This design was run with modified .lib files in place of the original ASAP7 PDK's. Gate delays, capacitances and power were changed (see the excerpt below), so these are not the results of the original ASAP7. The PDK's .lef, .gds and wire RC files are unchanged.

$ cat config.mk
export PLATFORM = asap7
export DESIGN_NAME = if_id_fetch_buffer
export DESIGN_NICKNAME = d
export VERILOG_FILES = /design/src/rtl/if_id_fetch_buffer_pkg.sv /design/src/rtl/if_id_fetch_buffer_fifo.sv /design/src/rtl/if_id_fetch_buffer.sv
export SDC_FILE = /design/constraint.sdc
export NUM_CORES = 1
export LEC_CHECK = 0
export ABC_AREA = 1
export BC_NLDM_LIB_FILES = /design/modified/asap7sc7p5t_AO_RVT_FF_nldm_211120.lib /design/modified/asap7sc7p5t_INVBUF_RVT_FF_nldm_220122.lib /design/modified/asap7sc7p5t_OA_RVT_FF_nldm_211120.lib /design/modified/asap7sc7p5t_SIMPLE_RVT_FF_nldm_211120.lib /design/modified/asap7sc7p5t_SEQ_RVT_FF_nldm_220123.lib
export BUFFER_PORTS_ARGS = -buffer_cell BUFx2_ASAP7_75t_R
export CORE_MARGIN = 1
export CORE_UTILIZATION = 45
export CORNER = BC
export CTS_BUF_LIST = BUFx4_ASAP7_75t_R
export CTS_CLUSTER_DIAMETER = 5
export DETAILED_ROUTE_END_ITERATION = 8
export GPL_TIMING_DRIVEN = 0
export PLACE_DENSITY = 0.71
export SETUP_SLACK_MARGIN = 50.0
export SYNTH_ARGS = -nofsm -noshare
export SYNTH_HDL_FRONTEND = slang
export SYNTH_HIERARCHICAL = 1
export SYNTH_MINIMUM_KEEP_SIZE = 0
export SYNTH_SLANG_ARGS = --single-unit
$ cat constraint.sdc
# times in ps, capacitances in fF
create_clock -name clk -period 680 [get_ports clk]
set_clock_uncertainty 10 [all_clocks]
set_input_delay 68 -clock clk [delete_from_list [all_inputs] [get_ports clk]]
set_output_delay 68 -clock clk [all_outputs]
set_load 5 [all_outputs]
$ cat src/rtl/if_id_fetch_buffer_pkg.sv
// Shared types and constants for the IF->ID fetch buffer.
// Default widths here match the module parameter defaults.
package project_types;

    localparam int PC_W_DEF   = 32;
    localparam int INST_W_DEF = 32;

    typedef logic [PC_W_DEF-1:0]   pc_t;
    typedef logic [INST_W_DEF-1:0] inst_t;

    typedef struct packed {
        pc_t   pc;
        inst_t inst;
    } fetch_entry_t;

    localparam inst_t INST_NOP = '0;

endpackage

$ cat src/rtl/if_id_fetch_buffer_fifo.sv
// Small FIFO of fetched {pc, inst} entries.
// The head is read combinationally so that ID can load it on the same edge as the pop.
module fetch_fifo #(
    parameter int DATA_W = 64,
    parameter int DEPTH  = 4,
    parameter int CNT_W  = $clog2(DEPTH + 1)
) (
    input  logic              clk,
    input  logic              rst,
    input  logic              clear_i,
    input  logic              push_i,
    input  logic              pop_i,
    input  logic [DATA_W-1:0] data_i,
    output logic [DATA_W-1:0] head_o,
    output logic              full_o,
    output logic [CNT_W-1:0]  count_o
);
    localparam int PTR_W = (DEPTH > 1) ? $clog2(DEPTH) : 1;
    localparam logic [PTR_W-1:0] LAST_PTR = PTR_W'(DEPTH - 1);
    localparam logic [CNT_W-1:0] FULL_CNT = CNT_W'(DEPTH);

    logic [DATA_W-1:0] mem [DEPTH];
    logic [PTR_W-1:0]  rd_q, rd_d;
    logic [PTR_W-1:0]  wr_q, wr_d;
    logic [CNT_W-1:0]  cnt_q, cnt_d;
    logic              do_push;
    logic              do_pop;

    assign full_o  = (cnt_q == FULL_CNT);
    assign count_o = cnt_q;
    assign head_o  = mem[rd_q];

    // A push into a full FIFO is only legal when the head leaves on the same edge.
    assign do_push = push_i & ~clear_i & (~full_o | pop_i);
    assign do_pop  = pop_i & ~clear_i & (cnt_q != '0);

    always_comb begin
        rd_d  = rd_q;
        wr_d  = wr_q;
        cnt_d = cnt_q;
        if (clear_i) begin
            rd_d  = '0;
            wr_d  = '0;
            cnt_d = '0;
        end else begin
            if (do_pop)
                rd_d = (rd_q == LAST_PTR) ? '0 : rd_q + 1'b1;
            if (do_push)
                wr_d = (wr_q == LAST_PTR) ? '0 : wr_q + 1'b1;
            case ({do_push, do_pop})
                2'b10:   cnt_d = cnt_q + 1'b1;
                2'b01:   cnt_d = cnt_q - 1'b1;
                default: cnt_d = cnt_q;
            endcase
        end
    end

    always_ff @(posedge clk) begin
        if (rst) begin
            rd_q  <= '0;
            wr_q  <= '0;
            cnt_q <= '0;
        end else begin
            rd_q  <= rd_d;
            wr_q  <= wr_d;
            cnt_q <= cnt_d;
        end
    end

    always_ff @(posedge clk) begin
        if (do_push)
            mem[wr_q] <= data_i;
    end

endmodule

$ cat src/rtl/if_id_fetch_buffer.sv
// IF->ID pipeline boundary: buffers fetched instructions while ID is stalled
// and drives the registered ID-stage instruction.
module if_id_fetch_buffer
    import project_types::*;
#(
    parameter int PC_W    = PC_W_DEF,
    parameter int INST_W  = INST_W_DEF,
    parameter int DEPTH   = 4,
    parameter int STALL_W = 6,
    parameter int IF_IDX  = 1,
    parameter int ID_IDX  = 2
) (
    input  logic                       clk,
    input  logic                       rst,
    input  logic [STALL_W-1:0]         stall,
    input  logic                       flush,
    input  logic                       if_valid_i,
    input  logic [PC_W-1:0]            if_pc_i,
    input  logic [INST_W-1:0]          if_inst_i,
    output logic                       id_valid_o,
    output logic [PC_W-1:0]            id_pc_o,
    output logic [INST_W-1:0]          id_inst_o,
    output logic                       stallreq_o,
    output logic [$clog2(DEPTH+1)-1:0] count_o,
    output logic                       overflow_o
);
    localparam int CNT_W  = $clog2(DEPTH + 1);
    localparam int DATA_W = PC_W + INST_W;
    localparam logic [INST_W-1:0] NOP = INST_W'(INST_NOP);
    localparam logic [CNT_W-1:0]  FULL_CNT = CNT_W'(DEPTH);

    logic              id_adv;
    logic              push;
    logic              pop;
    logic              fifo_empty;
    logic              fifo_full;
    logic              bypass;
    logic              enq_req;
    logic              enq_ok;
    logic [DATA_W-1:0] head;
    logic [PC_W-1:0]   head_pc;
    logic [INST_W-1:0] head_inst;
    logic [CNT_W-1:0]  fifo_cnt;

    logic              valid_q, valid_d;
    logic [PC_W-1:0]   pc_q, pc_d;
    logic [INST_W-1:0] inst_q, inst_d;
    logic              ovf_q, ovf_d;

    // Only the IF and ID stall bits matter here.
    logic unused_stall;
    assign unused_stall = ^stall;

    assign id_adv     = ~stall[ID_IDX];
    assign push       = if_valid_i & ~stall[IF_IDX];
    assign fifo_empty = (fifo_cnt == '0);
    assign pop        = id_adv & ~fifo_empty;
    // Bypass only when nothing older is queued, so program order holds.
    assign bypass     = id_adv & fifo_empty & push;
    assign enq_req    = push & ~bypass;
    assign enq_ok     = enq_req & (~fifo_full | pop);
    assign {head_pc, head_inst} = head;

    fetch_fifo #(
        .DATA_W (DATA_W),
        .DEPTH  (DEPTH),
        .CNT_W  (CNT_W)
    ) u_fifo (
        .clk     (clk),
        .rst     (rst),
        .clear_i (flush),
        .push_i  (enq_ok),
        .pop_i   (pop),
        .data_i  ({if_pc_i, if_inst_i}),
        .head_o  (head),
        .full_o  (fifo_full),
        .count_o (fifo_cnt)
    );

    always_comb begin
        valid_d = valid_q;
        pc_d    = pc_q;
        inst_d  = inst_q;
        ovf_d   = ovf_q;
        if (flush) begin
            valid_d = 1'b0;
            pc_d    = '0;
            inst_d  = NOP;
        end else begin
            if (id_adv) begin
                if (!fifo_empty) begin
                    valid_d = 1'b1;
                    pc_d    = head_pc;
                    inst_d  = head_inst;
                end else if (push) begin
                    valid_d = 1'b1;
                    pc_d    = if_pc_i;
                    inst_d  = if_inst_i;
                end else begin
                    valid_d = 1'b0;
                    pc_d    = '0;
                    inst_d  = NOP;
                end
            end
            if (enq_req && !enq_ok)
                ovf_d = 1'b1;
        end
    end

    always_ff @(posedge clk) begin
        if (rst) begin
            valid_q <= 1'b0;
            pc_q    <= '0;
            inst_q  <= NOP;
            ovf_q   <= 1'b0;
        end else begin
            valid_q <= valid_d;
            pc_q    <= pc_d;
            inst_q  <= inst_d;
            ovf_q   <= ovf_d;
        end
    end

    assign id_valid_o = valid_q;
    assign id_pc_o    = pc_q;
    assign id_inst_o  = inst_q;
    assign overflow_o = ovf_q;
    assign count_o    = fifo_cnt;
    assign stallreq_o = (fifo_cnt == FULL_CNT) & stall[ID_IDX];

endmodule

$ cat asap7_excerpts/config.mk
# From asap7/config.mk (excerpt)
# A value set with ?= is a default, which the design's own settings replace.
export DONT_USE_CELLS          = *x1p*_ASAP7* *xp*_ASAP7*
export DONT_USE_CELLS          += SDF* ICG*
export IO_PLACER_H             ?= M4
export IO_PLACER_V             ?= M5
export MIN_ROUTING_LAYER       ?= M2
export MIN_CLK_ROUTING_LAYER   ?= M4
export MAX_ROUTING_LAYER       ?= M7
$ cat asap7_excerpts/tech.lef
# From asap7/lef/asap7_tech_1x_201209.lef (excerpt)
LAYER M1
  TYPE ROUTING ;
  DIRECTION VERTICAL ;
  PITCH 0.036 ;
  WIDTH 0.018 ;
END M1
LAYER M2
  TYPE ROUTING ;
  DIRECTION HORIZONTAL ;
  WIDTH 0.018 ;
  PITCH 0.045 0.036 ;
END M2
LAYER M3
  TYPE ROUTING ;
  DIRECTION VERTICAL ;
  PITCH 0.036 ;
  WIDTH 0.018 ;
END M3
LAYER M4
  TYPE ROUTING ;
  DIRECTION HORIZONTAL ;
  PITCH 0.048 ;
  WIDTH 0.024 ;
END M4
LAYER M5
  TYPE ROUTING ;
  DIRECTION VERTICAL ;
  PITCH 0.048 ;
  WIDTH 0.024 ;
END M5
LAYER M6
  TYPE ROUTING ;
  DIRECTION HORIZONTAL ;
  PITCH 0.064 ;
  WIDTH 0.032 ;
END M6
LAYER M7
  TYPE ROUTING ;
  DIRECTION VERTICAL ;
  PITCH 0.064 ;
  WIDTH 0.032 ;
  TYPE ROUTING ;
  DIRECTION VERTICAL ;
END M7
# From asap7/lef/asap7sc7p5t_28_R_1x_220121a.lef (excerpt)
SITE asap7sc7p5t
  CLASS CORE ;
  SIZE 0.054 BY 0.270 ;
END asap7sc7p5t
$ cat asap7_excerpts/setRC.tcl
# From asap7/setRC.tcl (excerpt)
# kohm/um and fF/um, for estimates until the routed wires are extracted.
set_layer_rc -layer M2 -resistance 4.62311E-02 -capacitance 1.84542E-01
set_layer_rc -layer M3 -resistance 3.63251E-02 -capacitance 1.53955E-01
set_layer_rc -layer M4 -resistance 2.03083E-02 -capacitance 1.89434E-01
set_layer_rc -layer M5 -resistance 1.93005E-02 -capacitance 1.71593E-01
set_layer_rc -layer M6 -resistance 1.18619E-02 -capacitance 1.76146E-01
set_layer_rc -layer M7 -resistance 1.25311E-02 -capacitance 1.47030E-01
set_wire_rc -signal -resistance 3.23151E-02 -capacitance 1.73323E-01
set_wire_rc -clock -resistance 5.13971E-02 -capacitance 1.44549E-01
$ cat asap7_excerpts/modified/cells.lib
/* modified .lib: these are not the original PDK's values */
/* Excerpt of the modified library that the flow read. Cells: for some kinds of gate, the type with
   the most instances after synthesis of run 1. It also covers part of the worst setup path after
   synthesis of run 1. Delay tables are given for some arcs of that path, cut to the rows and
   columns near its slews and loads. Further tables are examples, with their first few index points
   only. All files have the units and conditions of the first. Other cells, attributes and tables
   are omitted. */
/* /design/modified/asap7sc7p5t_AO_RVT_FF_nldm_211120.lib (modified) */
library (asap7sc7p5t_AO_RVT_FF_nldm_211120) {
  delay_model : table_lookup;
  capacitive_load_unit (1,ff);
  leakage_power_unit : "1pW";
  time_unit : "1ps";
  voltage_unit : "1V";
  input_threshold_pct_fall : 50;
  input_threshold_pct_rise : 50;
  nom_voltage : 0.77;
  output_threshold_pct_fall : 50;
  output_threshold_pct_rise : 50;
  slew_lower_threshold_pct_fall : 10;
  slew_lower_threshold_pct_rise : 10;
  slew_upper_threshold_pct_fall : 90;
  slew_upper_threshold_pct_rise : 90;
  lu_table_template (delay_template_7x7_x1) {
    variable_1 : input_net_transition;
    variable_2 : total_output_net_capacitance;
  }
  power_lut_template (power_template_7x7_x1) {
    variable_1 : input_transition_time;
    variable_2 : total_output_net_capacitance;
  }
  cell (AOI21x1_ASAP7_75t_R) {
    area : 0.11664;
    leakage_power () {
      value : 74.3292;
    }
    pin (Y) {
      direction : output;
      function : "(!A1 * !B) + (!A2 * !B)";
      timing () {
        related_pin : "A1";
        timing_sense : negative_unate;
        timing_type : combinational;
        cell_rise (delay_template_7x7_x1) {
          index_1 ("10, 20, 40");
          index_2 ("5.76, 11.52");
          values ( \
            "15.9959, 27.0101", \
            "17.7335, 28.7999", \
            "21.067, 32.2368" \
          );
        }
      }
      internal_power () {
        related_pin : "B";
        when : "(!A1 * !A2)";
        rise_power (power_template_7x7_x1) {
          index_1 ("5, 10");
          index_2 ("0.36, 0.72");
          values ( \
            "0.2436, 0.247186", \
            "0.239501, 0.24149" \
          );
        }
      }
    }
    pin (A1) {
      direction : input;
      capacitance : 1.58693;
    }
    pin (A2) {
      direction : input;
      capacitance : 1.39491;
    }
    pin (B) {
      direction : input;
      capacitance : 1.58927;
    }
  }
}
/* /design/modified/asap7sc7p5t_INVBUF_RVT_FF_nldm_220122.lib (modified) */
library (asap7sc7p5t_INVBUF_RVT_FF_nldm_211120) {
  lu_table_template (delay_template_7x7_x1) {
    variable_1 : input_net_transition;
    variable_2 : total_output_net_capacitance;
  }
  cell (BUFx2_ASAP7_75t_R) {
    area : 0.0729;
    leakage_power () {
      value : 112.202;
    }
    pin (Y) {
      direction : output;
      function : "A";
      timing () {
        related_pin : "A";
        timing_sense : positive_unate;
        timing_type : combinational;
        cell_rise (delay_template_7x7_x1) {
          index_1 ("5, 10, 20, 40");
          index_2 ("11.52, 23.04");
          values ( \
            "27.277, 42.6844", \
            "28.8295, 44.2327", \
            "31.5634, 46.9775", \
            "35.4734, 50.8943" \
          );
        }
      }
    }
    pin (A) {
      direction : input;
      capacitance : 0.796318;
    }
  }
  cell (INVx1_ASAP7_75t_R) {
    area : 0.04374;
    leakage_power () {
      value : 25.7668;
    }
    pin (Y) {
      direction : output;
      function : "!A";
      timing () {
        related_pin : "A";
        timing_sense : negative_unate;
        timing_type : combinational;
        cell_fall (delay_template_7x7_x1) {
          index_1 ("40, 80");
          index_2 ("2.88, 5.76");
          values ( \
            "22.807, 33.2449", \
            "29.3056, 43.4648" \
          );
        }
      }
    }
    pin (A) {
      direction : input;
      capacitance : 0.96404;
    }
  }
}
/* /design/modified/asap7sc7p5t_OA_RVT_FF_nldm_211120.lib (modified) */
library (asap7sc7p5t_OA_RVT_FF_nldm_211120) {
  lu_table_template (delay_template_7x7_x1) {
    variable_1 : input_net_transition;
    variable_2 : total_output_net_capacitance;
  }
  cell (OA21x2_ASAP7_75t_R) {
    area : 0.10206;
    leakage_power () {
      value : 139.704;
    }
    pin (Y) {
      direction : output;
      function : "(A1 * B) + (A2 * B)";
      timing () {
        related_pin : "A1";
        timing_sense : positive_unate;
        timing_type : combinational;
        cell_rise (delay_template_7x7_x1) {
          index_1 ("5, 10");
          index_2 ("1.44, 2.88, 5.76");
          values ( \
            "11.2039, 13.0166, 16.1218", \
            "12.2508, 14.064, 17.1667" \
          );
        }
      }
    }
    pin (A1) {
      direction : input;
      capacitance : 0.878067;
    }
    pin (A2) {
      direction : input;
      capacitance : 0.920856;
    }
    pin (B) {
      direction : input;
      capacitance : 0.903576;
    }
  }
}
/* /design/modified/asap7sc7p5t_SIMPLE_RVT_FF_nldm_211120.lib (modified) */
library (asap7sc7p5t_SIMPLE_RVT_FF_nldm_250407) {
  lu_table_template (delay_template_7x7) {
    variable_1 : input_net_transition;
    variable_2 : total_output_net_capacitance;
  }
  power_lut_template (power_template_7x7) {
    variable_1 : input_transition_time;
    variable_2 : total_output_net_capacitance;
  }
  cell (AND3x1_ASAP7_75t_R) {
    area : 0.08748;
    cell_leakage_power : 107.685;
    leakage_power () {
      value : 107.685;
    }
    pin (Y) {
      direction : output;
      function : "(A * B * C)";
      timing () {
        related_pin : "A";
        timing_sense : positive_unate;
        timing_type : combinational;
        cell_rise (delay_template_7x7) {
          index_1 ("5, 10, 20");
          index_2 ("0.72, 1.44");
          values ( \
            "15.393, 17.8948", \
            "16.6202, 19.108", \
            "19.0527, 21.5536" \
          );
        }
      }
    }
    pin (A) {
      direction : input;
      capacitance : 0.731721;
    }
    pin (B) {
      direction : input;
      capacitance : 0.685941;
    }
    pin (C) {
      direction : input;
      capacitance : 0.722867;
    }
  }
  cell (NAND2x1_ASAP7_75t_R) {
    area : 0.08748;
    cell_leakage_power : 123.409;
    leakage_power () {
      value : 123.409;
    }
    pin (Y) {
      direction : output;
      function : "(!A) + (!B)";
      timing () {
        related_pin : "A";
        timing_sense : negative_unate;
        timing_type : combinational;
        cell_rise (delay_template_7x7) {
          index_1 ("5, 10, 20");
          index_2 ("0.72, 1.44");
          values ( \
            "9.69368, 12.1965", \
            "11.7425, 14.2603", \
            "15.3679, 18.3636" \
          );
        }
      }
    }
    pin (A) {
      direction : input;
      capacitance : 1.24083;
    }
    pin (B) {
      direction : input;
      capacitance : 1.24263;
    }
  }
  cell (NOR2x1_ASAP7_75t_R) {
    area : 0.08748;
    cell_leakage_power : 35.7809;
    leakage_power () {
      value : 35.7809;
    }
    pin (Y) {
      direction : output;
      function : "(!A * !B)";
      timing () {
        related_pin : "B";
        timing_sense : negative_unate;
        timing_type : combinational;
        cell_rise (delay_template_7x7) {
          index_1 ("5, 10, 20");
          index_2 ("1.44, 2.88, 5.76");
          values ( \
            "6.1896, 9.14168, 14.936", \
            "7.35548, 10.3316, 16.1476", \
            "9.28395, 12.7674, 18.6122" \
          );
        }
      }
      internal_power () {
        related_pin : "B";
        rise_power (power_template_7x7) {
          index_1 ("5, 10");
          index_2 ("0.72, 1.44, 2.88");
          values ( \
            "0.54781, 0.56047, 0.570652", \
            "0.533735, 0.544234, 0.55807" \
          );
        }
      }
    }
    pin (A) {
      direction : input;
      capacitance : 1.14391;
    }
    pin (B) {
      direction : input;
      capacitance : 1.1594;
    }
  }
  cell (OR3x2_ASAP7_75t_R) {
    area : 0.10206;
    pin (Y) {
      direction : output;
      function : "(A) + (B) + (C)";
      timing () {
        related_pin : "A";
        timing_sense : positive_unate;
        timing_type : combinational;
        cell_fall (delay_template_7x7) {
          index_1 ("5, 10, 20");
          index_2 ("2.88, 5.76");
          values ( \
            "18.2168, 21.5734", \
            "19.0761, 22.4339", \
            "21.0956, 24.448" \
          );
        }
      }
    }
    pin (A) {
      direction : input;
      capacitance : 0.877125;
    }
    pin (B) {
      direction : input;
      capacitance : 0.8216;
    }
    pin (C) {
      direction : input;
      capacitance : 0.862167;
    }
  }
  cell (OR4x1_ASAP7_75t_R) {
    area : 0.10206;
    cell_leakage_power : 96.9719;
    leakage_power () {
      value : 96.9719;
    }
    pin (Y) {
      direction : output;
      function : "(A) + (B) + (C) + (D)";
    }
    pin (A) {
      direction : input;
      capacitance : 0.880286;
    }
    pin (B) {
      direction : input;
      capacitance : 0.822284;
    }
    pin (C) {
      direction : input;
      capacitance : 0.820528;
    }
    pin (D) {
      direction : input;
      capacitance : 0.844794;
    }
  }
  cell (XOR2x2_ASAP7_75t_R) {
    area : 0.16038;
    cell_leakage_power : 271.278;
    leakage_power () {
      value : 271.278;
    }
    pin (Y) {
      direction : output;
      function : "(A * !B) + (!A * B)";
      timing () {
        related_pin : "A";
        timing_sense : non_unate;
        timing_type : combinational;
        cell_rise (delay_template_7x7) {
          index_1 ("5, 10");
          index_2 ("1.44, 2.88");
          values ( \
            "16.1949, 18.0074", \
            "17.2236, 19.039" \
          );
        }
      }
    }
    pin (A) {
      direction : input;
      capacitance : 1.07549;
    }
    pin (B) {
      direction : input;
      capacitance : 1.16828;
    }
  }
}
/* /design/modified/asap7sc7p5t_SEQ_RVT_FF_nldm_220123.lib (modified) */
library (asap7sc7p5t_SEQ_RVT_FF_nldm_220123) {
  lu_table_template (delay_template_7x7) {
    variable_1 : input_net_transition;
    variable_2 : total_output_net_capacitance;
  }
  power_lut_template (passive_power_template_7x1) {
    variable_1 : input_transition_time;
  }
  cell (DFFHQNx1_ASAP7_75t_R) {
    area : 0.2916;
    leakage_power () {
      value : 132.614;
    }
    pin (QN) {
      direction : output;
      function : "IQN";
      timing () {
        related_pin : "CLK";
        timing_sense : non_unate;
        timing_type : rising_edge;
        cell_fall (delay_template_7x7) {
          index_1 ("5, 10, 20");
          index_2 ("2.88, 5.76, 11.52");
          values ( \
            "29.5115, 35.8021, 46.2942", \
            "30.5974, 36.8873, 47.369", \
            "32.5215, 38.8134, 49.3166" \
          );
        }
      }
    }
    pin (CLK) {
      direction : input;
      capacitance : 0.803895;
      internal_power () {
        when : "(!D * !QN)";
        fall_power (passive_power_template_7x1) {
          index_1 ("5, 10, 20");
          values ( \
            "0.70804, 0.702325, 0.697238" \
          );
        }
      }
    }
    pin (D) {
      direction : input;
      capacitance : 0.956879;
    }
    ff (IQN,IQNN) {
      clocked_on : "CLK";
      next_state : "!D";
    }
  }
}
# results with the modified .lib
After elaboration in Yosys (flattened, before gate mapping)
Memory sizes are Yosys's and may differ from the RTL's. A register that Yosys moved wholly into a read port is not among the register bits.
Index checks and enable logic that the tools add are counted.
Storage, ports and cells
  register bits: 73
  memories kept: 1
  logic and storage cells: 55
  bits of input ports: 74
  bits in writable memories: 256
Memory list
  u_fifo.mem: words 4, bits a word 64, read ports 1, clocked after memory_dff 1, wr ports 1, RTL line if_id_fetch_buffer_fifo.sv:22  | logic [DATA_W-1:0] mem [DEPTH];
Cells by class
  equal/unequal tests: 5
  bitwise logic cells: 18
  reduce and logical (&&, ||, !) cells: 7
  muxes and demuxes: 13
  $add $sub $neg: 4
Operators by type and width (number)
  $mux 32: 4
  $and 1x1->1: 11
  $mux 2: 4
  $eq 2x2->1 const B: 3
  $not 1->1: 6
  $pmux 3 s2: 1
  $add 2x1->2 const B: 2
  $mux 1: 4
  $add 3x1->3 const B: 1
  $eq 3x3->1 const B: 1
  $logic_not 3->1: 1
  $reduce_bool 3->1: 1
  $sub 3x1->3 const B: 1
  $eq 2x1->1 const B: 1
  $reduce_and 2->1: 1
  $reduce_bool 2->1: 1
  $reduce_or 2->1: 1
  $logic_and 1x1->1: 1
  $logic_not 1->1: 1
  $or 1x1->1: 1

Depth between registers and ports, before layout
Gate-level depths: netlist of run 1.
  depth in word-level cells: 10
  depth in mapped cells: 13
  depth with buffers taken out: 10

By module
The synthesis of run 1 kept the hierarchy.
By module, submodules not included
  fetch_fifo: instances 1, cells each 1245, area an instance 178.255 sq um, sequential area each 77.274 sq um
  if_id_fetch_buffer: instances 1, cells each 514, area an instance 60.755 sq um, sequential area each 19.246 sq um

Least setup slack after synthesis of run 1
OpenSTA, ideal clock, no wires.
  path type: reg2reg
  start: register u_fifo.cnt_q[2] (netlist: u_fifo/count_o[2])
  end: memory u_fifo.mem[0][60]
  arrival time: 305.1 ps
  setup slack: 358.2 ps
  period minus slack after synthesis: 321.8 ps
  data required time: 663.3 ps
  stages on the path, launching flop included: 13
  cell sequence: DFFHQNx1 -> INVx1 -> NOR3x1 -> NOR2x2 -> BUFx2 -> INVx1 -> AOI21x1 -> INVx4 -> OR3x2 -> BUFx12f -> BUFx12f -> NOR2x1 -> AOI21x1
RTL lines
  start, declared: RTL line if_id_fetch_buffer_fifo.sv:25  | logic [CNT_W-1:0] cnt_q, cnt_d;
  start signal, assigned: RTL line if_id_fetch_buffer_fifo.sv:66  | cnt_q <= cnt_d;
  $logic_not 3->1 (*): RTL line if_id_fetch_buffer.sv:56  | assign fifo_empty = (fifo_cnt == '0);
  $not 1->1 (*): RTL line if_id_fetch_buffer.sv:57  | assign pop = id_adv & ~fifo_empty;
  $and 1x1->1 (*): RTL line if_id_fetch_buffer.sv:57
  net pop: RTL line if_id_fetch_buffer.sv:34  | logic pop;
  $or 1x1->1 (*): RTL line if_id_fetch_buffer_fifo.sv:34, if_id_fetch_buffer.sv:61
  $and 1x1->1: RTL line if_id_fetch_buffer.sv:61  | assign enq_ok = enq_req & (~fifo_full | pop);
  $and 1x1->1: RTL line if_id_fetch_buffer_fifo.sv:34  | assign do_push = push_i & ~clear_i & (~full_o | pop_i);
  $and 1x1->1 (*): RTL line if_id_fetch_buffer_fifo.sv:34
  $mux 1 (*): RTL line if_id_fetch_buffer_fifo.sv:71  | if (do_push)
  $mux 1 (not written as such) (*): RTL line if_id_fetch_buffer_fifo.sv:72  | mem[wr_q] <= data_i;
  end, declared: RTL line if_id_fetch_buffer_fifo.sv:22
Mark *: on every way through the listed nets, which the timed path passes. The rest lies on a longest branch.

Worst setup path in the final report of run 1
  start: register u_fifo.cnt_q[2] (netlist: u_fifo/count_o[2])
  end: memory u_fifo.mem[1][41]
The elaborated chain is that of the path after synthesis.

Cells and area after synthesis of run 1, for the excerpt's cell types
Cells by type
  AOI21x1: number 392, area 45.723 sq um
  DFFHQNx1: number 331, area 96.520 sq um
  NOR2x1: number 274, area 23.970 sq um
  INVx1: number 145, area 6.342 sq um
  NAND2x1: number 67, area 5.861 sq um
  OR4x1: number 64, area 6.532 sq um
  BUFx2: number 55, area 4.010 sq um
  OA21x2: number 5, area 0.510 sq um
  AND3x1: number 5, area 0.437 sq um
  OR3x2: number 4, area 0.408 sq um
  XOR2x2: number 1, area 0.160 sq um
  other types (15): number 416, area 48.537 sq um
  total: number 1759, area 239.010 sq um

Cell delays on the worst setup path before layout of run 1
OpenSTA, ideal clock, no wires.
Launch
  path type: reg2reg
  clock arrival at the launching flip-flop: 0.0 ps
Arc by arc
  DFFHQNx1: arc CLK to QN, transitions rise to fall, input slew 0.0 ps, fanout 4, output load 5.73 fF, arc delay 34.7 ps
  INVx1: arc A to Y, transitions fall to rise, input slew 27.0 ps, fanout 6, output load 11.46 fF, arc delay 50.1 ps
  NOR3x1: arc C to Y, transitions rise to fall, input slew 86.2 ps, fanout 3, output load 4.44 fF, arc delay 30.9 ps
  NOR2x2: arc B to Y, transitions fall to rise, input slew 35.7 ps, fanout 2, output load 2.64 fF, arc delay 10.9 ps
  BUFx2: arc A to Y, transitions rise to rise, input slew 14.1 ps, fanout 10, output load 13.51 fF, arc delay 32.6 ps
  INVx1: arc A to Y, transitions rise to fall, input slew 43.2 ps, fanout 3, output load 3.44 fF, arc delay 25.4 ps
  AOI21x1: arc A1 to Y, transitions fall to rise, input slew 31.9 ps, fanout 7, output load 9.73 fF, arc delay 27.4 ps
  INVx4: arc A to Y, transitions rise to fall, input slew 45.7 ps, fanout 5, output load 4.42 fF, arc delay 13.8 ps
  OR3x2: arc A to Y, transitions fall to fall, input slew 17.8 ps, fanout 2, output load 5.42 fF, arc delay 23.6 ps
  BUFx12f: arc A to Y, transitions fall to fall, input slew 14.4 ps, fanout 10, output load 28.84 fF, arc delay 21.4 ps
  BUFx12f: arc A to Y, transitions fall to fall, input slew 18.2 ps, fanout 10, output load 19.81 fF, arc delay 20.4 ps
  NOR2x1: arc B to Y, transitions fall to rise, input slew 13.8 ps, fanout 1, output load 1.59 fF, arc delay 8.4 ps
  AOI21x1: arc B to Y, transitions rise to fall, input slew 11.2 ps, fanout 1, output load 0.95 fF, arc delay 5.4 ps
At the end point
  arrival time: 305.1 ps
  data required time: 663.3 ps
  setup slack: 358.2 ps

# results with the modified .lib
==> flow_summary.ini, run 1 <==
[clocking]
cts_inserted_buffers = 58
h-tree-depth = 2
cts_buffer_depth = 3
numClockSinks = 331
cts_root_buffer = BUFx4
clk_pin_slew_ps = 16
cts_resized = 0
cts_tree = built
clk_latency_ps = 85

[worst_setup_path]
path_class = reg2reg
crit_slowest_cell = INVx1
cp.required_ps = 744
path_max_fanout = 10
critical_path.endpoint_type = register
cp_slowest_stage_delay_ps = 44
arrival_ps = 409
critical_path.cell_chain = INVx1, NOR3x1, NOR2x2, BUFx2, INVx1, AOI21x1, INVx4, OR3x2, BUFx12f, BUFx6f, AOI21x1
critPathLaunchType = register
critPathTopFamily = buffers and inverters
critical_path_buf_inv_count = 6

[finish]
regArea_sq_um = 96.5
multi_input_area_sq_um = 116
syn_to_final_growth_pct = 12.3
antennaDiodeCount = 0
nets = 2108
final_cell_area_sq_um = 268
fillers = 2664
drive_gt1_share_pct = 25.1

[timing]
period_minus_slack_ps = 345
rsz0062_at_grt = no
slew_viol_final = 0
fin_crit_sh_pct = 50.8
timing.fmax_mhz = 2900
hold_violations = 0
tightest_slew_ps = 101
setup_viol = 0
fin_tns_setup_ps = 0
slew_headroom_pct = 68.4
holdWs_ps = 6.77

[hold_path]
hold_path_class = in2reg

[global_routing]
grt_pass1_wl_um = 7960
grt_max_degree = 16
grt_pass1_vias = 15157
track_usage_pct = 10.1
grt_overflow = 0

[floorplanning]
core_region_area_sq_um = 528
fp.dieW_um = 25.0
ios = 144
design.die.area_sq_um = 627
die_height_um = 25.0
std_cell_rows = 85
start_util_pct = 45.3

[yosys]
postSynthAreaPerCell_sq_um = 0.136
yosysWarnings = 33
synth_top_cells_by_count = 392 x AOI21x1, 331 x DFFHQNx1, 274 x NOR2x1, 259 x AO21x1, 145 x INVx1
ys_seq_area_share_pct = 40.4
netlist_instances = 1759
syn_nets = 1833
synthTopCellsByArea = DFFHQNx1 40%, AOI21x1 19%, NOR2x1 10%
async_flop_share_pct = 0
syn_area_sq_um = 239
synth_seq_cells = 331
synthDistinctLibCells = 26
yosys.area.top_type = DFFHQNx1
yosys.cell_count.top_type = AOI21x1
synth_top_area_share_pct = 40.4
ys.flop_type = DFFHQNx1

[drt]
vias = 15934
viasPerCell = 7.14
wl_um = 5200
ant_nets = 0
drc = 0
firstDrtPassIters = 4
routedWlPerCell_um = 2.33
drt-initial-drc-count = 259

[power]
power_leakage_nw = 190
ir_drop_mv = 1.66
total_power_mw = 1.67
p_per_area_mw_per_mm2 = 6230

[placement]
io_buffers = 139
dpl_cell_area_sq_um = 254
place.gp.congestion = 0.560
dp_hpwl_um = 3810

[flow_run]
cap_viol_max_count = 0

[outcome]
status = complete, no violations
[final timing paths]
check / from / to / cells past startpoint / slack [ps]
setup / recovery: u_fifo/count_o[2] / u_fifo/mem[1][41] / 11 / 335
setup reg to reg: u_fifo/count_o[2] / u_fifo/mem[1][41] / 11 / 335
hold / removal: if_inst_i[0] / u_fifo/mem[0][0] / 4 / 7
hold reg to reg: u_fifo/mem[3][22] / u_fifo/mem[3][22] / 1 / 17
[what timing repair did]
action                    4_1_cts  5_1_grt
hold buffers                   66       10
setup buffers                   0        0
hold endpoints to repair      258       18
[kinds of logic (layout without fill, tap and decap cells)]
group	Yosys count	in the layout	share of synthesized area [%]
xor gates and xnor gates	1	1	0.0671
and+or+nand+nor	479	479	19.5
DFF	331	331	40.4
buffers and inverters	288	591	11.0
AOI/OAI and AO/OA	660	660	29.0
[routing by layer]
| layer | GRT usage, % | part of all wire [%] | routed length, um |
|---|---|---|---|
| M7 | 0 | 0 | 0 |
| M6 | 0 | 0 | 0 |
| M5 | 1.94 | 2.7 | 140 |
| M4 | 2.53 | 7.6 | 396 |
| M3 | 20.6 | 49 | 2530 |
| M2 | 23.8 | 41 | 2130 |
[worst register-to-register path, stage delays in order, from the launching register on]
cell      delay [ps]
DFFHQNx1          39
INVx1             44
NOR3x1            30
NOR2x2            11
BUFx2             33
INVx1             29
AOI21x1           29
INVx4             16
OR3x2             25
BUFx12f           20
BUFx6f            36
AOI21x1           11
[sequential cells by signal, indices dropped and copies added, names as in the netlist, named ones only]
register / count
id_inst_o: 32
id_pc_o: 32
id_valid_o: 1
overflow_o: 1
u_fifo/count_o: 3
u_fifo/mem: 256
u_fifo/rd_q: 2
u_fifo/wr_q: 2
[cell type report]
type / count / share of cell area [%]
inverters: 149 / 2.49
plain buffers: 139 / 7.28
well taps: 170 / 1.85
repair buffers: 215 / 5.84
multi-input cells: 1140 / 43.3
flip-flops and latches: 331 / 36.0
clock inverters: 9 / 0.239
clock buffers: 79 / 3.00
[metrics by stage]
step / setup WS [ps] / util (%) / instances
floorplan: 358 / - / 1759
global route: 321 / 50.8 / 2232
finish: 335 / 50.8 / 2232
global placement: 342 / 48.1 / 2068
detailed placement: 343 / 48.1 / 2068
CTS: 339 / 50.7 / 2222
[where the power goes]
part	total [mW]	internal, mW	switching (mW)
Clock	0.632	0.259	0.373
Sequential	0.819	0.777	0.0427
Combinational	0.219	0.0861	0.133
Total	1.67	1.12	0.549
[layout by cell type (no fill, tap or decap), drive strengths merged]
cell      n
AND3      5
OR2       1
AO21    259
NOR2    334
OAI21     3
DFFHQN  331
BUF     433
OR3       5
OA21      5
NAND2    67
AOI21   392
AOI211    1
OR5       1
INV     158
XOR2      1
OR4      64
NOR3      2
Power figures use the tool's default switching activity.
==> run 2: changes to the inputs <==
--- a/config.mk
+++ b/config.mk
@@ -15,7 +15,7 @@
 export CTS_CLUSTER_DIAMETER = 5
 export DETAILED_ROUTE_END_ITERATION = 8
 export GPL_TIMING_DRIVEN = 0
-export PLACE_DENSITY = 0.71
+export PLACE_DENSITY = 0.73
 export SETUP_SLACK_MARGIN = 50.0
 export SYNTH_ARGS = -nofsm -noshare
 export SYNTH_HDL_FRONTEND = slang
==> constraint.sdc (replaced) <==
# times in ps, capacitances in fF
create_clock -name clk -period 303 [get_ports clk]
set_clock_uncertainty 10 [all_clocks]
set_input_delay 30.3 -clock clk [delete_from_list [all_inputs] [get_ports clk]]
set_output_delay 30.3 -clock clk [all_outputs]
set_load 5 [all_outputs]
# results with the modified .lib
==> flow_summary.ini, run 2 (synthesized netlist as in run 1, its figures left out) <==
[outcome]
status = complete, no violations

[drt]
drc = 0
routedWlPerCell_um = 2.21
vias = 16893
viasPerCell = 6.93
firstDrtPassIters = 4
ant_nets = 0
wl_um = 5380
drt-initial-drc-count = 230

[worst_setup_path]
critical_path.endpoint_type = register
cp.required_ps = 371
arrival_ps = 322
critical_path.cell_chain = INVx4, NOR3x2, AOI21x1, OA21x2, NAND2x1, AOI21x1, INVx4, OR3x2, BUFx12f, BUFx12f, NOR2x2, AOI21x1
crit_slowest_cell = DFFHQNx2
cpMostUsedCell = AOI21x1
critPathLaunchType = register
path_max_fanout = 6
cp_slowest_stage_delay_ps = 38
critical_path_buf_inv_count = 4
path_class = reg2reg
critPathTopFamily = buffers and inverters

[timing]
fin_crit_sh_pct = 83.7
hold_violations = 0
period_minus_slack_ps = 254
fin_tns_setup_ps = 0
setup_slack_ps = 49.3
slew_headroom_pct = 65.0
rsz0062_at_grt = yes
timing.fmax_mhz = 3940
setup_viol = 0
tightest_slew_ps = 112
slew_viol_final = 0

[finish]
syn_to_final_growth_pct = 18.8
largest_reg_flops = 256
final_cell_mix = 464 x BUFx2, 392 x AOI21x1, 328 x DFFHQNx1, 274 x NOR2x1, 259 x AO21x1
drive_gt1_share_pct = 32.2
utilization_pct = 53.8
layout.cells.non_filler = 2437
largest-register = u_fifo/mem
fillers = 2677
layout_commonest_cell = BUFx2
nets = 2317
final_cell_area_sq_um = 284
antennaDiodeCount = 0

[placement]
dp_cells = 2068
dp_slack_ps = -12.1
dp_hpwl_um = 3770
place.gp.congestion = 0.560
io_buffers = 139
dpl_cell_area_sq_um = 254

[floorplanning]
std_cell_rows = 85
ios = 144
die_height_um = 25.0
core_region_area_sq_um = 528
fp.dieW_um = 25.0
start_util_pct = 45.3
design.die.area_sq_um = 627

[clocking]
clk_latency_ps = 84
h-tree-depth = 2
cts_buffer_depth = 3
cts_tree = built
cts_inserted_buffers = 57
numClockSinks = 331
cts_root_buffer = BUFx4
clk_pin_slew_ps = 16

[global_routing]
grt_pass1_wl_um = 8300
track_usage_pct = 10.3
grt_overflow = 0
grt_max_degree = 15
grt_pass1_vias = 16171

[hold_path]
hold_path_class = in2reg

[power]
ir_drop_mv = 3.82
power_leakage_nw = 205
p_per_area_mw_per_mm2 = 13200

[flow_run]
cap_viol_max_count = 0
run 2: changes by cell type in the layout (fill, tap and decap cells not counted), sizes merged:
cell / before / now
BUF: 433 / 638
run 2: area by class of cell:
class                      instances  area (sq um)  area share [%]
buffer                           139          19.7            6.94
multi-input combinational       1140           116            41.0
sequential                       331          96.6            34.0
timing repair buffer             425          31.4            11.1
tap                              170          4.96            1.75
clock inverter                     9         0.554           0.195
inverter                         149          6.79            2.39
clock buffer                      74          7.55            2.66
run 2: what timing repair did:
action / CTS / global route
setup endpoints to repair: 256 / 204
endpoints found under the hold margin: 331 / 0
resized for setup: 0 / 8
setup buffers: 5 / 7
cloned: 0 / 3
pin swaps: 1 / 2
hold buffers: 271 / 0
run 2: worst register-to-register path: stages (launching register included):
cell and delay (ps):
DFFHQNx2 38, INVx4 17, NOR3x2 15, AOI21x1 13
OA21x2 15, NAND2x1 11, AOI21x1 18, INVx4 15
OR3x2 28, BUFx12f 19, BUFx12f 34, NOR2x2 11
AOI21x1 6
run 2: report_power, final:
group,switching [mW],internal (mW)
clock network,0.813,0.543
registers,0.0968,1.74
logic,0.314,0.232
run 2: worst paths after layout:
kind	startpoint	end	slack, ps	depth (start not counted)
min reg2reg	u_fifo/mem[3][34]	u_fifo/mem[3][34]	16	1
max reg2reg	u_fifo/count_o[1]	u_fifo/mem[3][28]	49	12
min	if_pc_i[16]	u_fifo/mem[0][48]	7	7
max	u_fifo/count_o[1]	u_fifo/mem[3][28]	49	12
run 2: metrics by stage:
step | hold WS [ps] | power, mW
3_3_place_gp | 16.4 | 2.36
3_5_place_dp | 16.6 | 2.37
6_report | 7.11 | 3.74
2_1_floorplan | 15.8 | 2.26
5_1_grt | 0.843 | 3.84
4_1_cts | 2.20 | 3.75
run 2: per-layer routing:
metal	track usage, %	up-vias	routed length [um]
M1	-	6781	-
M2	23.9	9184	2150
M3	21.7	788	2660
M4	2.37	140	414
M5	2.09	0	147
M6	0	0	0
M7	0	-	0
==> run 3: changes to the inputs <==
==> constraint.sdc (replaced) <==
# times in ps, capacitances in fF
create_clock -name clk -period 225 [get_ports clk]
set_clock_uncertainty 10 [all_clocks]
set_input_delay 22.5 -clock clk [delete_from_list [all_inputs] [get_ports clk]]
set_output_delay 22.5 -clock clk [all_outputs]
set_load 5 [all_outputs]
# results with the modified .lib
==> flow_summary.ini, run 3 (synthesized netlist as in run 1, its figures left out) <==
[hold_path]
hold_end = id_pc_o[20]
hp-start = stall[1]
hold-path-cell-count = 7
hold_path_class = in2reg

[finish]
fillers = 2645
drive_gt1_share_pct = 41.3
nets = 2482
final_cell_area_sq_um = 316
layout_commonest_cell = BUFx2
regArea_sq_um = 96.6
antennaDiodeCount = 0
syn_to_final_growth_pct = 32.2
final_cell_mix = 469 x BUFx2, 392 x AOI21x1, 328 x DFFHQNx1, 259 x AO21x1, 177 x NOR2x1
largest_reg_flops = 256
multi_input_area_sq_um = 122
largest-register = u_fifo/mem

[worst_setup_path]
path_class = reg2reg
critical_path.cell_chain = INVx5, NOR3x2, AOI21x1, OA21x2, NAND2x2, AOI21x1, INVx4, OR3x2, BUFx12f, BUFx12f, NOR2x1, AOI21x1
r2r_end = u_fifo/mem[0][24]
crit_slowest_cell = DFFHQNx2
critPathLaunchType = register
cp.required_ps = 295
cp_slowest_stage_delay_ps = 38
worst-r2r-setup-slack_ps = -27
path_max_fanout = 8
r2r-start = u_fifo/count_o[0]
arrival_ps = 322
cpMostUsedCell = AOI21x1
rr_worst_depth = 12
critical_path.endpoint_type = register

[clocking]
cts_buffer_depth = 3
h-tree-depth = 2
numClockSinks = 331
clk_pin_slew_ps = 18
clk_latency_ps = 86
cts_tree = built
cts_root_buffer = BUFx4
cts_inserted_buffers = 58

[placement]
dpl_cell_area_sq_um = 259
dp_hpwl_um = 3830
dp_slack_ps = -85.5
io_buffers = 139
place.gp.congestion = 0.557

[power]
seq_power_share_pct = 47.4
p_int_mw = 3.46
ir_drop_mv = 5.23
power_leakage_nw = 265
netSwitchingPower_mw = 1.75
switching_share_pct = 33.6
clkPwrFrac_pct = 36.8
pwr-share-comb_pct = 15.7
p_per_area_mw_per_mm2 = 16500

[drt]
firstDrtPassIters = 3
vias = 18028
routedWlPerCell_um = 2.31
wl_um = 6020
viasPerCell = 6.91
drt-initial-drc-count = 308
ant_nets = 0
drc = 0

[global_routing]
grt_max_degree = 15
grt_pass1_vias = 17374
grt_pass1_wl_um = 9010
grt_overflow = 0
track_usage_pct = 11.4

[timing]
slew_headroom_pct = 79.6
hold_violations = 0
fin_crit_sh_pct = 112
timing.fmax_mhz = 3960
rsz0062_at_grt = yes
tightest_slew_ps = 65.3
period_minus_slack_ps = 252
slew_viol_final = 0
setup_slack_ps = -27.2
setup_viol = 258

[floorplanning]
design.die.area_sq_um = 627
core_region_area_sq_um = 528
fp.dieW_um = 25.0
std_cell_rows = 85
ios = 144
start_util_pct = 45.3
die_height_um = 25.0

[outcome]
violations = negative setup slack
status = finished, violations left

[flow_run]
cap_viol_max_count = 0
[run 3: repair_timing]
item / in CTS / in global routing
hold buffers: 339 / 2
pin swaps: 15 / 18
endpoints found under the hold margin: 331 / 1
endpoints found under the setup margin: 399 / 397
setup buffers: 19 / 43
gates cloned: 33 / 14
gates resized for setup: 172 / 128
[run 3: layout make-up]
cell class	count	share of cell area [%]
Clock inverter	14	0.295
Sequential cell	331	30.6
Tap cell	170	1.57
Buffer	139	7.70
Inverter	149	2.19
Clock buffer	76	2.46
Multi-Input combinational cell	1140	38.7
Timing Repair Buffer	589	16.6
[run 3: through the flow]
| step | std cells | hold slack (ps) | util [%] | TNS, ps | power [mW] |
|---|---|---|---|---|---|
| final | 2608 | 6.31 | 59.8 | -5150 | 5.22 |
| after global routing | 2608 | 1.42 | 59.8 | -5913 | 5.34 |
| after floorplan | 1759 | 10.8 | - | -5521 | 3.05 |
| after CTS | 2549 | 0.417 | 57.9 | -3136 | 5.19 |
| after global placement | 2068 | 16.1 | 49.0 | -19948 | 3.19 |
| after detailed placement | 2068 | 16.5 | 49.0 | -20488 | 3.20 |
[run 3: worst max-delay path, delay by kind of cell (launching register included)]
family | cells | cell delay, ps
buffers and inverters | 4 | 70
and+or+nand+nor | 4 | 62
AOI/OAI and AO/OA | 4 | 50
DFF | 1 | 38
[run 3: power by group through the flow]
stage	Sequential, mW	Clock (mW)	Combinational [mW]
global placement	2.55	0	0.639
finish	2.47	1.92	0.821
CTS	2.47	1.92	0.796
global route	2.48	2.01	0.852
floorplan	2.54	0	0.502
detailed placement	2.56	0	0.646
[run 3: worst max-delay path by stage]
stage | from | endpoint | slack [ps]
CTS | u_fifo/count_o[0] | u_fifo/mem[3][21] | -15
global placement | stall[2] | u_fifo/mem[3][52] | -83
global route | u_fifo/count_o[0] | u_fifo/mem[3][55] | -27
finish | u_fifo/count_o[0] | u_fifo/mem[0][24] | -27
detailed placement | stall[2] | u_fifo/mem[3][42] | -85
floorplan | u_fifo/count_o[0] | u_fifo/mem[3][10] | -23
[run 3: metal layers]
metal,track usage [%],wire length (um),up-vias
M7,0,1,-
M6,0,0,2
M5,1.99,128,2
M4,2.94,501,145
M3,24.8,3110,906
M2,25.1,2280,9856
M1,-,-,7117
